### src/rtl/bnn_param_loader_if.sv
// Host-side byte-stream port of the BNN parameter loader: param load, readback and inference.
interface bnn_param_loader_if;
    logic       load_start;
    logic       load_busy;
    logic [7:0] p_data;
    logic       p_valid;
    logic       p_ready;
    logic [7:0] rb_data;
    logic       rb_valid;
    logic [7:0] x_data;
    logic       x_valid;
    logic       x_ready;
    logic [7:0] y_data;
    logic       y_valid;

    modport master (
        output load_start, p_data, p_valid, x_data, x_valid,
        input  load_busy, p_ready, rb_data, rb_valid, x_ready, y_data, y_valid
    );

    modport slave (
        input  load_start, p_data, p_valid, x_data, x_valid,
        output load_busy, p_ready, rb_data, rb_valid, x_ready, y_data, y_valid
    );
endinterface

### src/rtl/bnn_param_loader.sv
// Drives the BNN core pins: serialises the param chain LSB first, packs the chain tail into readback bytes.
// Inference: y_valid 3+RESULT_DELAY cycles after x accept; p_ready stalls the chain, rb/y have no backpressure.
module bnn_param_loader #(
    parameter int CHAIN_BITS   = 96,
    parameter int RESULT_DELAY = 1
) (
    input  logic                clk,
    input  logic                reset,
    bnn_param_loader_if.slave   host,
    output logic                bnn_setup,
    output logic                bnn_param_in,
    output logic                bnn_x_bank_hi,
    output logic [3:0]          bnn_x,
    input  logic [7:0]          bnn_y
);
    localparam int CW = $clog2(CHAIN_BITS + 9) + 1;

    typedef enum logic [2:0] {IDLE, LOAD, STALL, X_LO, X_HI, WAIT} state_t;

    state_t          state;
    logic [7:0]      sr;
    logic [3:0]      sr_cnt;
    logic [CW-1:0]   bit_cnt;
    logic [6:0]      rb_sr;
    logic [3:0]      rb_cnt;
    logic [3:0]      x_hi;
    logic [2:0]      wait_cnt;

    logic            in_load;
    logic            accept;
    logic            shift;
    logic            last_cap;
    logic [7:0]      rb_next;
    logic [3:0]      rb_cnt_next;

    assign in_load     = (state == LOAD) || (state == STALL);
    // Ready while the last buffered bit is leaving, so back-to-back bytes never bubble.
    assign host.p_ready = in_load && (sr_cnt <= 4'd1)
                          && ((bit_cnt + CW'(sr_cnt)) < CW'(CHAIN_BITS));
    assign host.x_ready = (state == IDLE);
    assign accept      = host.p_valid && host.p_ready;
    assign shift       = in_load && (sr_cnt != 4'd0) && (bit_cnt < CW'(CHAIN_BITS));
    assign last_cap    = bnn_setup && (bit_cnt == CW'(CHAIN_BITS));
    assign rb_next     = {bnn_y[7], rb_sr};
    assign rb_cnt_next = rb_cnt + 4'd1;

    always_ff @(posedge clk) begin
        if (reset) begin
            state          <= IDLE;
            sr             <= '0;
            sr_cnt         <= '0;
            bit_cnt        <= '0;
            rb_sr          <= '0;
            rb_cnt         <= '0;
            x_hi           <= '0;
            wait_cnt       <= '0;
            host.load_busy <= 1'b0;
            host.rb_data   <= '0;
            host.rb_valid  <= 1'b0;
            host.y_data    <= '0;
            host.y_valid   <= 1'b0;
            bnn_setup      <= 1'b0;
            bnn_param_in   <= 1'b0;
            bnn_x_bank_hi  <= 1'b0;
            bnn_x          <= '0;
        end else begin
            host.rb_valid <= 1'b0;
            host.y_valid  <= 1'b0;

            // The core shifts on every edge that sees setup high; its old tail is on bnn_y[7].
            if (bnn_setup) begin
                if (rb_cnt_next == 4'd8 || last_cap) begin
                    host.rb_valid <= 1'b1;
                    host.rb_data  <= rb_next >> (4'd8 - rb_cnt_next);
                    rb_sr         <= '0;
                    rb_cnt        <= '0;
                end else begin
                    rb_sr  <= rb_next[7:1];
                    rb_cnt <= rb_cnt_next;
                end
            end

            case (state)
                IDLE: begin
                    bnn_setup <= 1'b0;
                    if (host.load_start) begin
                        state          <= LOAD;
                        host.load_busy <= 1'b1;
                        bit_cnt        <= '0;
                        sr_cnt         <= '0;
                    end else if (host.x_valid) begin
                        state         <= X_LO;
                        x_hi          <= host.x_data[7:4];
                        bnn_x_bank_hi <= 1'b0;
                        bnn_x         <= host.x_data[3:0];
                    end
                end
                LOAD, STALL: begin
                    bnn_setup <= shift;
                    if (shift) begin
                        bnn_param_in <= sr[0];
                        bit_cnt      <= bit_cnt + CW'(1);
                    end
                    if (accept) begin
                        sr     <= host.p_data;
                        sr_cnt <= 4'd8;
                    end else if (shift) begin
                        sr     <= sr >> 1;
                        sr_cnt <= sr_cnt - 4'd1;
                    end
                    if (last_cap) begin
                        state          <= IDLE;
                        host.load_busy <= 1'b0;
                    end else if (host.p_ready && !host.p_valid) begin
                        state <= STALL;
                    end else begin
                        state <= LOAD;
                    end
                end
                X_LO: begin
                    bnn_x_bank_hi <= 1'b1;
                    bnn_x         <= x_hi;
                    state         <= X_HI;
                end
                X_HI: begin
                    wait_cnt <= 3'd1;
                    state    <= WAIT;
                end
                WAIT: begin
                    if (wait_cnt == 3'(RESULT_DELAY)) begin
                        host.y_data  <= bnn_y;
                        host.y_valid <= 1'b1;
                        state        <= IDLE;
                    end else begin
                        wait_cnt <= wait_cnt + 3'd1;
                    end
                end
                default: state <= IDLE;
            endcase
        end
    end
endmodule

### src/flat_wrapper.sv
// flat-port wrapper written by rule: the top's interface ports become plain ports
module bnn_param_loader_flat 
#(
    parameter int CHAIN_BITS   = 96,
    parameter int RESULT_DELAY = 1
)
  (clk, reset, bnn_setup, bnn_param_in, bnn_x_bank_hi, bnn_x, bnn_y, host_load_start, host_p_data, host_p_valid, host_x_data, host_x_valid, host_load_busy, host_p_ready, host_rb_data, host_rb_valid, host_x_ready, host_y_data, host_y_valid);
  bnn_param_loader_if host_i ();
  input  logic clk;
  input  logic reset;
  output logic bnn_setup;
  output logic bnn_param_in;
  output logic bnn_x_bank_hi;
  output logic [3:0] bnn_x;
  input  logic [7:0] bnn_y;
  input wire logic [$bits(host_i.load_start)-1:0] host_load_start;
  input wire logic [$bits(host_i.p_data)-1:0] host_p_data;
  input wire logic [$bits(host_i.p_valid)-1:0] host_p_valid;
  input wire logic [$bits(host_i.x_data)-1:0] host_x_data;
  input wire logic [$bits(host_i.x_valid)-1:0] host_x_valid;
  output wire logic [$bits(host_i.load_busy)-1:0] host_load_busy;
  output wire logic [$bits(host_i.p_ready)-1:0] host_p_ready;
  output wire logic [$bits(host_i.rb_data)-1:0] host_rb_data;
  output wire logic [$bits(host_i.rb_valid)-1:0] host_rb_valid;
  output wire logic [$bits(host_i.x_ready)-1:0] host_x_ready;
  output wire logic [$bits(host_i.y_data)-1:0] host_y_data;
  output wire logic [$bits(host_i.y_valid)-1:0] host_y_valid;
  assign host_i.load_start = host_load_start;
  assign host_i.p_data = host_p_data;
  assign host_i.p_valid = host_p_valid;
  assign host_i.x_data = host_x_data;
  assign host_i.x_valid = host_x_valid;
  assign host_load_busy = host_i.load_busy;
  assign host_p_ready = host_i.p_ready;
  assign host_rb_data = host_i.rb_data;
  assign host_rb_valid = host_i.rb_valid;
  assign host_x_ready = host_i.x_ready;
  assign host_y_data = host_i.y_data;
  assign host_y_valid = host_i.y_valid;
  bnn_param_loader #(.CHAIN_BITS(CHAIN_BITS), .RESULT_DELAY(RESULT_DELAY)) u_core (.clk(clk), .reset(reset), .host(host_i), .bnn_setup(bnn_setup), .bnn_param_in(bnn_param_in), .bnn_x_bank_hi(bnn_x_bank_hi), .bnn_x(bnn_x), .bnn_y(bnn_y));
endmodule
### config.mk
export PLATFORM = ihp-sg13g2
export DESIGN_NAME = bnn_param_loader_flat
export DESIGN_NICKNAME = d
export VERILOG_FILES = /design/src/rtl/bnn_param_loader_if.sv /design/src/rtl/bnn_param_loader.sv /design/src/flat_wrapper.sv
export SDC_FILE = /design/constraint.sdc
export NUM_CORES = 1
export LEC_CHECK = 0
export ABC_AREA = 1
export BUFFER_PORTS_ARGS = -buffer_cell sg13g2_buf_2
export CAP_MARGIN = 0
export CORE_UTILIZATION = 45
export CTS_BUF_LIST = sg13g2_buf_8
export DETAILED_ROUTE_END_ITERATION = 7
export GPL_TIMING_DRIVEN = 0
export PLACE_DENSITY = 0.69
export SLEW_MARGIN = 25
export SYNTH_ARGS = -nofsm -noshare
export SYNTH_HDL_FRONTEND = slang
export SYNTH_SLANG_ARGS = --single-unit
### constraint.sdc
create_clock -name clk -period 1.05 [get_ports clk]
set_input_delay 0.21 -clock clk [delete_from_list [all_inputs] [get_ports clk]]
set_output_delay 0.21 -clock clk [all_outputs]
set_load 0.02 [all_outputs]
==> run_summary.xml, run 1 <==
<?xml version="1.0" encoding="UTF-8"?>
<metrics>
  <group name="cts">
    <metric name="tritoncts_num_sinks" unit="">67</metric>
    <metric name="cts-root-buf" unit="">buf_8</metric>
    <metric name="cts-root-to-sink-buffers" unit="">2</metric>
    <metric name="cts_inserted_buffers" unit="">17</metric>
    <metric name="ctsHtreeMaxLevel" unit="">4</metric>
    <metric name="clk_pin_slew" unit="ps">30</metric>
    <metric name="clk-insertion-delay-late" unit="ps">230</metric>
    <metric name="tritoncts" unit="">done</metric>
    <metric name="cts-hold-fix-buffers" unit="">0</metric>
  </group>
  <group name="worst_setup_path">
    <metric name="critical_path_peak_fanout" unit="">8</metric>
    <metric name="highest_delay_cell_along_the_critical_path" unit="">dfrbpq_2</metric>
    <metric name="arrival" unit="ps">1400</metric>
    <metric name="endpoint_kind" unit="">flop</metric>
    <metric name="max_stage_delay" unit="ps">200</metric>
    <metric name="start_kind" unit="">flop</metric>
    <metric name="crit_top_cell" unit="">nand2_2</metric>
    <metric name="required" unit="ps">1140</metric>
    <metric name="timing_worst_setup_path_type" unit="">flop to flop</metric>
    <metric name="crit_chain" unit="">a21oi_2 &gt; nand2_2 &gt; inv_4 &gt; nand2_2 &gt; nor2_2 &gt; nor2b_2 &gt; nand3_1 &gt; buf_4 &gt; buf_16 &gt; nand2_2 &gt; nand2_2 &gt; a21oi_2</metric>
  </group>
  <group name="timing">
    <metric name="final_max_slew_viol_count" unit="">0</metric>
    <metric name="relSlewSlack" unit="%">88.9</metric>
    <metric name="rsz0062_at_grt" unit="">yes</metric>
    <metric name="setup_total_negative_slack" unit="ps">-5220</metric>
    <metric name="worst_pin_slew" unit="ps">279</metric>
    <metric name="fin_ws" unit="ps">-255</metric>
    <metric name="fin_hold_ws" unit="ps">150</metric>
    <metric name="final.min_clock_period" unit="ps">1310</metric>
    <metric name="achievable-frequency" unit="MHz">766</metric>
    <metric name="timing.final.crit_share" unit="%">124</metric>
    <metric name="worst_skew" unit="ps">7.13</metric>
    <metric name="hold_viol" unit="">0</metric>
    <metric name="fanout_violations" unit="">1</metric>
    <metric name="setup_viol" unit="">46</metric>
  </group>
  <group name="die">
    <metric name="top_level_port_count" unit="">57</metric>
    <metric name="dieArea" unit="sq mm">0.0236</metric>
    <metric name="nWellTaps" unit="">0</metric>
    <metric name="die_outline_width" unit="um">154</metric>
    <metric name="placementRows" unit="">30</metric>
    <metric name="start_util" unit="%">47.2</metric>
    <metric name="dieHeight" unit="um">154</metric>
    <metric name="core-area" unit="sq mm">0.0134</metric>
  </group>
  <group name="cells_and_area">
    <metric name="fill_cells" unit="">685</metric>
    <metric name="final_common_cell" unit="">buf_1</metric>
    <metric name="antenna_cells_inserted" unit="">0</metric>
    <metric name="layout-drive-gt1-share" unit="%">30.8</metric>
    <metric name="area.growth.synth_to_final" unit="%">44.9</metric>
    <metric name="stdcell_area" unit="sq mm">0.00916</metric>
    <metric name="design.final.nets" unit="">691</metric>
    <metric name="final_cells" unit="">675</metric>
    <metric name="layout.cells.most_common_list" unit="">buf_1 (70), buf_2 (67), tiehi (67)</metric>
  </group>
  <group name="drt">
    <metric name="routedWlPerCell" unit="um">21.5</metric>
    <metric name="routed-via-count" unit="">3671</metric>
    <metric name="detail_route.first_pass.iterations" unit="">4</metric>
    <metric name="drt.antenna.violating_nets" unit="">0</metric>
    <metric name="drt-total-wl" unit="um">14500</metric>
    <metric name="drt-vias-per-instance" unit="">5.44</metric>
    <metric name="dr.first_iter.drc_count" unit="">213</metric>
    <metric name="route.detailed.drc" unit="">0</metric>
  </group>
  <group name="power">
    <metric name="worst_supply_voltage_drop_on_vdd" unit="mV">9.02</metric>
    <metric name="static-leakage-power" unit="nW">320</metric>
    <metric name="power_density" unit="mW/mm^2">977</metric>
  </group>
  <group name="grt">
    <metric name="grt_max_degree" unit="">17</metric>
    <metric name="grt.overflow.total" unit="">0</metric>
    <metric name="first_global_vias" unit="">3605</metric>
    <metric name="grt_util_all_layers" unit="%">8.33</metric>
    <metric name="antenna_found_initial" unit="">0</metric>
    <metric name="first_pass_grt_wire_length" unit="um">22400</metric>
  </group>
  <group name="job">
    <metric name="cap_viol_max_count" unit="">0</metric>
  </group>
  <group name="logic_synthesis">
    <metric name="mappedNetlistArea" unit="sq mm">0.00632</metric>
    <metric name="syn-mean-instance-area" unit="sq um">14.7</metric>
    <metric name="synth_seq_area_share" unit="%">51.9</metric>
    <metric name="post_synth_inst_count" unit="">429</metric>
    <metric name="yosys_warnings" unit="">1</metric>
    <metric name="ys_types" unit="">30</metric>
    <metric name="synth.ff_latch_count" unit="">67</metric>
  </group>
  <group name="placement">
    <metric name="hpwlAfterDp" unit="um">9610</metric>
    <metric name="dp_worst_setup_slack" unit="ps">-545</metric>
    <metric name="place_inst" unit="">569</metric>
    <metric name="placement.cell_area" unit="sq mm">0.00748</metric>
    <metric name="portBuffers" unit="">55</metric>
    <metric name="gp_congestion" unit="">0.512</metric>
  </group>
  <group name="outcome">
    <metric name="failed_checks" unit="">max-fanout violations, negative setup slack</metric>
    <metric name="outcome" unit="">finished, violations left</metric>
  </group>
  <group name="hold_path">
    <metric name="holdCritPathClass" unit="">input port to flop</metric>
  </group>
</metrics>
-- cell usage after synthesis --
cell	n	area (sq um)
a21oi_2	7	102
nand3_1	21	191
nand4_1	6	65.3
a21o_1	1	12.7
and2_1	2	18.1
inv_2	3	21.8
nand2b_1	4	36.3
nor2_2	1	10.9
buf_4	1	14.5
inv_1	56	305
nand2_1	49	356
buf_2	3	27.2
nor3_1	17	154
buf_1	9	65.3
nor2b_1	6	54.4
nor2b_2	1	12.7
xor2_1	1	14.5
tiehi	1	7.26
mux2_1	1	18.1
dfrbpq_1	67	3280
nor2_1	46	334
nor4_1	2	21.8
and3_1	1	12.7
nand3b_1	1	12.7
o21ai_1	38	345
nand2_2	14	152
inv_4	1	10.9
a21oi_1	51	463
xnor2_1	2	29.0
a22oi_1	16	174
-- path summary, 6_finish.rpt --
kind | cells after the start | startpoint | end | slack [ps]
worst min register to register | 2 | u_core.sr[0]$_SDFFE_PP0P_ | u_core.bnn_param_in$_SDFFE_PP0P_ | 300
worst max-delay path | 12 | u_core.state[0]$_SDFFE_PP0P_ | u_core.sr[3]$_SDFFE_PP0P_ | -260
worst max register to register | 12 | u_core.state[0]$_SDFFE_PP0P_ | u_core.sr[3]$_SDFFE_PP0P_ | -260
worst min-delay path | 3 | bnn_y[4] | u_core.host.y_data[4]$_SDFFE_PP0P_ | 150
-- area by class of cell --
cell class                      instances  area, sq um  share of cell area [%]
Sequential cell                        67         3310                    36.1
Multi-Input combinational cell        288         2820                    30.8
Timing Repair Buffer                  148         1550                    17.0
Tie cell                               67          486                    5.31
Clock buffer                           17          401                    4.38
Inverter                               60          385                    4.20
Buffer                                 13          125                    1.37
Clock inverter                         15         81.6                   0.891
-- critical path, delay by kind of cell, from the launching register on --
kind	cells	cell delay, ps
buffers and inverters	3	240
AND/OR/NAND/NOR	7	580
flip-flops	1	200
AO/OA/AOI/OAI	2	150
-- power breakdown --
part / switching, mW / total (mW) / internal, mW
combinational: 1.51 / 2.85 / 1.34
clock: 0.770 / 1.99 / 1.22
sequential: 0.176 / 4.11 / 3.94
-- sequential cells by signal (all words and copies together), names as in the netlist --
signal / flops
u_core.x_hi: 4
u_core.sr: 8
u_core.host.y_data: 8
u_core.bnn_setup: 1
u_core.sr_cnt: 4
u_core.host.rb_data: 8
u_core.bit_cnt: 8
u_core.state: 3
u_core.rb_cnt: 4
u_core.rb_sr: 7
u_core.host.load_busy: 1
u_core.host.rb_valid: 1
u_core.bnn_param_in: 1
u_core.bnn_x: 4
u_core.wait_cnt: 3
u_core.host.y_valid: 1
u_core.bnn_x_bank_hi: 1
-- cells by family after synthesis --
family	after synthesis	synth area share, %
DFF	67	51.9
AOI/OAI and AO/OA	113	17.3
and+or+nand+nor	171	22.6
other	1	0.115
muxes	1	0.287
buffers and inverters	73	7.03
xor gates and xnor gates	3	0.689
-- metal layers --
layer	GRT usage (%)	vias to the layer above	wire, um
Metal1	-	1895	-
Metal5	0	-	29
Metal4	0.329	4	744
Metal3	13.1	128	6200
Metal2	20.9	1644	7520
-- metrics by stage --
| step | util, % | power [mW] |
|---|---|---|
| floorplan | - | 5.22 |
| global placement | 54.8 | 5.64 |
| detailed placement | 55.9 | 5.72 |
| global route | 68.4 | 9.38 |
| finish | 68.4 | 8.95 |
| CTS | 65.2 | 8.52 |
-- repair_timing --
item / in CTS / in global routing
pin swaps: 23 / 28
setup endpoints to repair: 62 / 66
gates resized for setup: 86 / 47
setup buffers: 69 / 26
Power figures use the tool's default switching activity.
==> inputs of run 2 (changes only) <==
CORE_UTILIZATION = 36   (was 45)
CTS_CLUSTER_DIAMETER = 120   (was unset)
PLACE_DENSITY = unset   (was 0.69)
==> run 2 against run 1 <==
The run still ends with max-fanout violations, negative setup slack unresolved. Register-to-register slack worse by 30 ps. Clock-buffer cell count unchanged. Fmax decreased by 2.2%. Clock power barely moved. First-iteration DRC count grew 13%. Via count rose by 0.90%. Largest cell class unchanged. Cell area grew 0.16%. Clock skew decreased by 2.8 ps. Sequential power is essentially flat. Critical path depth up 2. Cell count decreased by 0.89%.
==> run_summary.xml, run 2 (same netlist as run 1, synthesis figures left out) <==
<?xml version="1.0" encoding="UTF-8"?>
<metrics>
  <group name="drt">
    <metric name="drt.antenna.violating_nets" unit="">0</metric>
    <metric name="routedWlPerCell" unit="um">21.9</metric>
    <metric name="detail_route.first_pass.iterations" unit="">5</metric>
    <metric name="dr.first_iter.drc_count" unit="">241</metric>
    <metric name="route.detailed.drc" unit="">0</metric>
    <metric name="drt-total-wl" unit="um">14700</metric>
    <metric name="drt-vias-per-instance" unit="">5.54</metric>
    <metric name="routed-via-count" unit="">3704</metric>
  </group>
  <group name="grt">
    <metric name="first_global_vias" unit="">3611</metric>
    <metric name="grt_max_degree" unit="">17</metric>
    <metric name="grt_util_all_layers" unit="%">7.09</metric>
    <metric name="grt.overflow.total" unit="">0</metric>
    <metric name="antenna_found_initial" unit="">0</metric>
    <metric name="first_pass_grt_wire_length" unit="um">22500</metric>
  </group>
  <group name="hold_path">
    <metric name="holdCritPathClass" unit="">input port to flop</metric>
  </group>
  <group name="cells_and_area">
    <metric name="antenna_cells_inserted" unit="">0</metric>
    <metric name="area.growth.synth_to_final" unit="%">45.1</metric>
    <metric name="design.final.nets" unit="">685</metric>
    <metric name="multi_input_area" unit="sq mm">0.00285</metric>
    <metric name="fill_cells" unit="">965</metric>
    <metric name="layout.cells.most_common_list" unit="">buf_2 (74), tiehi (67), inv_1 (58)</metric>
    <metric name="layout-drive-gt1-share" unit="%">33.5</metric>
    <metric name="final_cells" unit="">669</metric>
    <metric name="final_common_cell" unit="">buf_2</metric>
    <metric name="seqCellArea" unit="sq mm">0.00331</metric>
    <metric name="stdcell_area" unit="sq mm">0.00918</metric>
  </group>
  <group name="worst_setup_path">
    <metric name="endpoint_kind" unit="">flop</metric>
    <metric name="required" unit="ps">1140</metric>
    <metric name="start_kind" unit="">flop</metric>
    <metric name="critical_path_peak_fanout" unit="">8</metric>
    <metric name="timing_worst_setup_path_type" unit="">flop to flop</metric>
    <metric name="arrival" unit="ps">1430</metric>
  </group>
  <group name="timing">
    <metric name="fanout_violations" unit="">1</metric>
    <metric name="worst_pin_slew" unit="ps">278</metric>
    <metric name="relSlewSlack" unit="%">88.9</metric>
    <metric name="achievable-frequency" unit="MHz">749</metric>
    <metric name="rsz0062_at_grt" unit="">yes</metric>
    <metric name="fin_ws" unit="ps">-285</metric>
    <metric name="worst_skew" unit="ps">4.32</metric>
    <metric name="final_max_slew_viol_count" unit="">0</metric>
    <metric name="hold_viol" unit="">0</metric>
    <metric name="timing.final.crit_share" unit="%">127</metric>
    <metric name="final.min_clock_period" unit="ps">1330</metric>
    <metric name="setup_viol" unit="">48</metric>
  </group>
  <group name="outcome">
    <metric name="outcome" unit="">finished, violations left</metric>
    <metric name="failed_checks" unit="">max-fanout violations, negative setup slack</metric>
  </group>
  <group name="cts">
    <metric name="clk-insertion-delay-late" unit="ps">230</metric>
    <metric name="tritoncts" unit="">done</metric>
    <metric name="clk_pin_slew" unit="ps">30</metric>
    <metric name="tritoncts_num_sinks" unit="">67</metric>
    <metric name="ctsHtreeMaxLevel" unit="">4</metric>
    <metric name="cts-root-to-sink-buffers" unit="">2</metric>
    <metric name="cts_inserted_buffers" unit="">17</metric>
    <metric name="cts-root-buf" unit="">buf_8</metric>
  </group>
  <group name="die">
    <metric name="placementRows" unit="">34</metric>
    <metric name="nWellTaps" unit="">0</metric>
    <metric name="core-area" unit="sq mm">0.0170</metric>
    <metric name="dieHeight" unit="um">168</metric>
    <metric name="start_util" unit="%">37.3</metric>
    <metric name="top_level_port_count" unit="">57</metric>
    <metric name="die_outline_width" unit="um">168</metric>
    <metric name="dieArea" unit="sq mm">0.0281</metric>
  </group>
  <group name="placement">
    <metric name="place_inst" unit="">569</metric>
    <metric name="dp_worst_setup_slack" unit="ps">-706</metric>
    <metric name="placement.cell_area" unit="sq mm">0.00748</metric>
    <metric name="hpwlAfterDp" unit="um">9900</metric>
    <metric name="gp_congestion" unit="">0.506</metric>
    <metric name="portBuffers" unit="">55</metric>
  </group>
  <group name="power">
    <metric name="power_density" unit="mW/mm^2">999</metric>
    <metric name="totalPowerFinal" unit="mW">9.17</metric>
    <metric name="worst_supply_voltage_drop_on_vdd" unit="mV">26.4</metric>
    <metric name="static-leakage-power" unit="nW">540</metric>
  </group>
  <group name="job">
    <metric name="cap_viol_max_count" unit="">0</metric>
  </group>
</metrics>
==> run 2: final cells by class <==
cell class	instances	share of cell area, %
Clock buffer	17	4.37
Buffer	13	1.40
Tie cell	67	5.30
Multi-Input combinational cell	288	31.1
Sequential cell	67	36.0
Inverter	60	4.37
Timing Repair Buffer	142	16.6
Clock inverter	15	0.890
==> run 2: path summary, 6_finish.rpt <==
check | from | cells past startpoint | end | slack (ps)
worst max-delay path | u_core.bit_cnt[1]$_SDFFE_PP0P_ | 14 | u_core.sr[5]$_SDFFE_PP0P_ | -280
worst min-delay path | host_x_data[6] | 3 | u_core.x_hi[2]$_SDFFE_PP0P_ | 150
worst min register to register | u_core.host.rb_data[6]$_SDFFE_PP0P_ | 2 | u_core.host.rb_data[6]$_SDFFE_PP0P_ | 300
worst max register to register | u_core.bit_cnt[1]$_SDFFE_PP0P_ | 14 | u_core.sr[5]$_SDFFE_PP0P_ | -280
==> run 2: metrics by stage <==
step                      TNS [ps]  utilization (%)  hold WS, ps
after global routing        -11620             54.1          125
after CTS                    -4950             52.2          134
final                        -7250             54.1          145
after floorplan              -1290                -          270
after global placement      -14550             43.3          278
after detailed placement    -24810             44.1          289
==> run 2: power by group <==
| group | switching, mW | internal, mW |
|---|---|---|
| clock network | 0.772 | 1.22 |
| registers | 0.166 | 3.93 |
| logic | 1.56 | 1.52 |
| total | 2.50 | 6.67 |
==> run 2: worst max-delay path, cell delays in order (launching register included) <==
cell      delay [ps]
dfrbpq_1         210
nor2_1            70
nor2_1            40
nand2_1           40
nand2_1           80
nand2_1           60
nor2b_1           50
nor2b_2           80
buf_2            100
nand3_1          130
buf_4            130
buf_16            80
nand2_2           30
nand2_2           50
a21oi_2           60
==> run 2: timing repair <==
| action | in CTS | in global routing |
|---|---|---|
| hold buffers | 0 | 0 |
| cloned | 0 | 0 |
| gates resized for setup | 107 | 44 |
| setup endpoints to repair | 66 | 68 |
| pin swaps | 22 | 25 |
| setup buffers | 63 | 21 |
==> run 2: per-layer routing <==
layer	part of all wire, %	up-vias	wire (um)	track usage [%]
Metal3	40	148	5920	10.4
Metal2	53	1662	7820	18.9
Metal1	-	1892	-	-
Metal4	6.1	2	897	0.0650
Metal5	0.10	-	15	0
==> inputs of run 3 (changes only) <==
CORE_MARGIN = 20   (was unset)
==> run 3 against run 2 <==
The flow still finishes with violations (max-fanout violations, negative setup slack). Combinational power fell by 7.5%. Clock skew barely moved. Clock-buffer cell count did not move. Clock power barely moved. Non-clock buffer count rose by 8. Core utilization fell by 0.33 points. Via count fell by 1.3%. Power fell by 2.6%. Routed wire length rose by 0.66%. Global-route usage fell by 0.28 points. Largest power group unchanged.
==> run_summary.xml, run 3 (same netlist as run 1, synthesis figures left out) <==
<?xml version="1.0" encoding="UTF-8"?>
<metrics>
  <group name="cells_and_area">
    <metric name="final_common_cell" unit="">buf_1</metric>
    <metric name="antenna_cells_inserted" unit="">0</metric>
    <metric name="area.growth.synth_to_final" unit="%">44.2</metric>
    <metric name="layout.cells.most_common_list" unit="">buf_1 (76), buf_2 (68), tiehi (67)</metric>
    <metric name="design.final.nets" unit="">693</metric>
    <metric name="stdcell_area" unit="sq mm">0.00912</metric>
    <metric name="layout-drive-gt1-share" unit="%">31.5</metric>
  </group>
  <group name="worst_setup_path">
    <metric name="required" unit="ps">1150</metric>
    <metric name="max_stage_delay" unit="ps">200</metric>
    <metric name="highest_delay_cell_along_the_critical_path" unit="">dfrbpq_2</metric>
    <metric name="critical_path_peak_fanout" unit="">3</metric>
    <metric name="start_kind" unit="">flop</metric>
    <metric name="endpoint_kind" unit="">flop</metric>
    <metric name="crit_top_cell" unit="">nand2_2</metric>
    <metric name="crit_chain" unit="">a21oi_2 &gt; nand2_2 &gt; inv_4 &gt; nand2_2 &gt; nor2_2 &gt; nor2b_2 &gt; nand3_1 &gt; buf_1 &gt; buf_1 &gt; buf_2 &gt; nand2_2 &gt; nand2_2 &gt; a21oi_2</metric>
    <metric name="arrival" unit="ps">1400</metric>
    <metric name="timing_worst_setup_path_type" unit="">flop to flop</metric>
  </group>
  <group name="grt">
    <metric name="first_pass_grt_wire_length" unit="um">22600</metric>
    <metric name="grt.overflow.total" unit="">0</metric>
    <metric name="antenna_found_initial" unit="">0</metric>
    <metric name="grt_max_degree" unit="">17</metric>
    <metric name="first_global_vias" unit="">3648</metric>
    <metric name="grt_util_all_layers" unit="%">6.81</metric>
  </group>
  <group name="placement">
    <metric name="placement.cell_area" unit="sq mm">0.00748</metric>
    <metric name="gp_congestion" unit="">0.516</metric>
    <metric name="portBuffers" unit="">55</metric>
    <metric name="hpwlAfterDp" unit="um">10100</metric>
  </group>
  <group name="timing">
    <metric name="hold_viol" unit="">0</metric>
    <metric name="rsz0062_at_grt" unit="">yes</metric>
    <metric name="final_max_slew_viol_count" unit="">0</metric>
    <metric name="final.min_clock_period" unit="ps">1300</metric>
    <metric name="achievable-frequency" unit="MHz">767</metric>
    <metric name="fin_ws" unit="ps">-253</metric>
    <metric name="fanout_violations" unit="">1</metric>
    <metric name="setup_viol" unit="">61</metric>
    <metric name="worst_pin_slew" unit="ps">337</metric>
    <metric name="worst_skew" unit="ps">4.81</metric>
    <metric name="relSlewSlack" unit="%">86.6</metric>
    <metric name="timing.final.crit_share" unit="%">124</metric>
    <metric name="setup_total_negative_slack" unit="ps">-6360</metric>
  </group>
  <group name="die">
    <metric name="dieHeight" unit="um">173</metric>
    <metric name="die_outline_width" unit="um">173</metric>
    <metric name="dieArea" unit="sq mm">0.0298</metric>
    <metric name="nWellTaps" unit="">0</metric>
    <metric name="core-area" unit="sq mm">0.0170</metric>
    <metric name="start_util" unit="%">37.3</metric>
    <metric name="placementRows" unit="">34</metric>
    <metric name="top_level_port_count" unit="">57</metric>
  </group>
  <group name="cts">
    <metric name="clk_pin_slew" unit="ps">30</metric>
    <metric name="ctsHtreeMaxLevel" unit="">4</metric>
    <metric name="clk-insertion-delay-late" unit="ps">230</metric>
    <metric name="cts-root-to-sink-buffers" unit="">2</metric>
    <metric name="cts_inserted_buffers" unit="">17</metric>
    <metric name="tritoncts" unit="">done</metric>
    <metric name="tritoncts_num_sinks" unit="">67</metric>
    <metric name="cts-root-buf" unit="">buf_8</metric>
  </group>
  <group name="drt">
    <metric name="drt-total-wl" unit="um">14800</metric>
    <metric name="routed-via-count" unit="">3654</metric>
    <metric name="drt.antenna.violating_nets" unit="">0</metric>
    <metric name="routedWlPerCell" unit="um">21.8</metric>
    <metric name="drt-vias-per-instance" unit="">5.40</metric>
    <metric name="route.detailed.drc" unit="">0</metric>
    <metric name="detail_route.first_pass.iterations" unit="">4</metric>
    <metric name="dr.first_iter.drc_count" unit="">255</metric>
  </group>
  <group name="power">
    <metric name="power_density" unit="mW/mm^2">979</metric>
    <metric name="static-leakage-power" unit="nW">538</metric>
    <metric name="worst_supply_voltage_drop_on_vdd" unit="mV">11.9</metric>
  </group>
  <group name="hold_path">
    <metric name="holdCritPathClass" unit="">input port to flop</metric>
  </group>
  <group name="outcome">
    <metric name="outcome" unit="">finished, violations left</metric>
    <metric name="failed_checks" unit="">max-fanout violations, negative setup slack</metric>
  </group>
  <group name="job">
    <metric name="cap_viol_max_count" unit="">0</metric>
  </group>
</metrics>
run 3: cell types whose count changed in the layout (fill, tap and decap cells not counted), moves of 4 or more:
cell / previous run / this run
a21oi_2: 18 / 23
a21oi_1: 40 / 35
buf_1: 57 / 76
buf_8: 34 / 30
buf_2: 74 / 68
run 3: per-stage QoR:
stage | hold WS, ps | util (%) | worst slack, ps | cells | power (mW)
2_1_floorplan | 270 | - | -105 | 495 | 5.22
3_3_place_gp | 278 | 43.3 | -341 | 550 | 5.65
5_1_grt | 127 | 53.8 | -327 | 677 | 9.34
6_report | 145 | 53.8 | -253 | 677 | 8.93
3_5_place_dp | 295 | 44.1 | -626 | 569 | 5.75
4_1_cts | 131 | 52.4 | -224 | 670 | 8.67
run 3: critical path, delay by kind of cell, from the launching register on:
family	cells	cell delay [ps]
flops	1	200
compound gates	2	150
buf+inv	4	270
simple gates	7	570
run 3: what timing repair did:
action                                  4_1_cts  5_1_grt
hold endpoints to repair                      0        0
hold buffers                                  0        0
pin swaps                                    26       19
endpoints found under the setup margin       64       68
resized for setup                            96       37
setup buffers                                75       18
run 3: area by class of cell:
cell class,instances,area [sq um]
Sequential cell,67,3310
Timing Repair Buffer,151,1490
Fill cell,997,7840
Clock buffer,17,401
Buffer,12,99.8
Tie cell,67,486
Multi-Input combinational cell,288,2860
Clock inverter,15,81.6
Inverter,60,390
run 3: where the power goes:
| part | switching, mW | internal [mW] |
|---|---|---|
| clock | 0.768 | 1.22 |
| sequential | 0.165 | 3.93 |
| combinational | 1.51 | 1.34 |
run 3: final timing paths:
kind                                            start                             endpoint  slack, ps  cells past startpoint
setup / recovery         u_core.state[0]$_SDFFE_PP0P_            u_core.sr[1]$_SDFFE_PP0P_       -250                     13
setup reg to reg         u_core.state[0]$_SDFFE_PP0P_            u_core.sr[1]$_SDFFE_PP0P_       -250                     13
hold / removal                         host_x_data[6]          u_core.x_hi[2]$_SDFFE_PP0P_        150                      3
hold reg to reg   u_core.host.rb_data[6]$_SDFFE_PP0P_  u_core.host.rb_data[6]$_SDFFE_PP0P_        300                      2
run 3: per-layer routing:
layer   vias up  global-route usage [%]  wire [um]
Metal5        -                       0          7
Metal4        2                       0        673
Metal1     1901                       -          -
Metal3      114                    10.5       6190
Metal2     1637                    17.5       7880
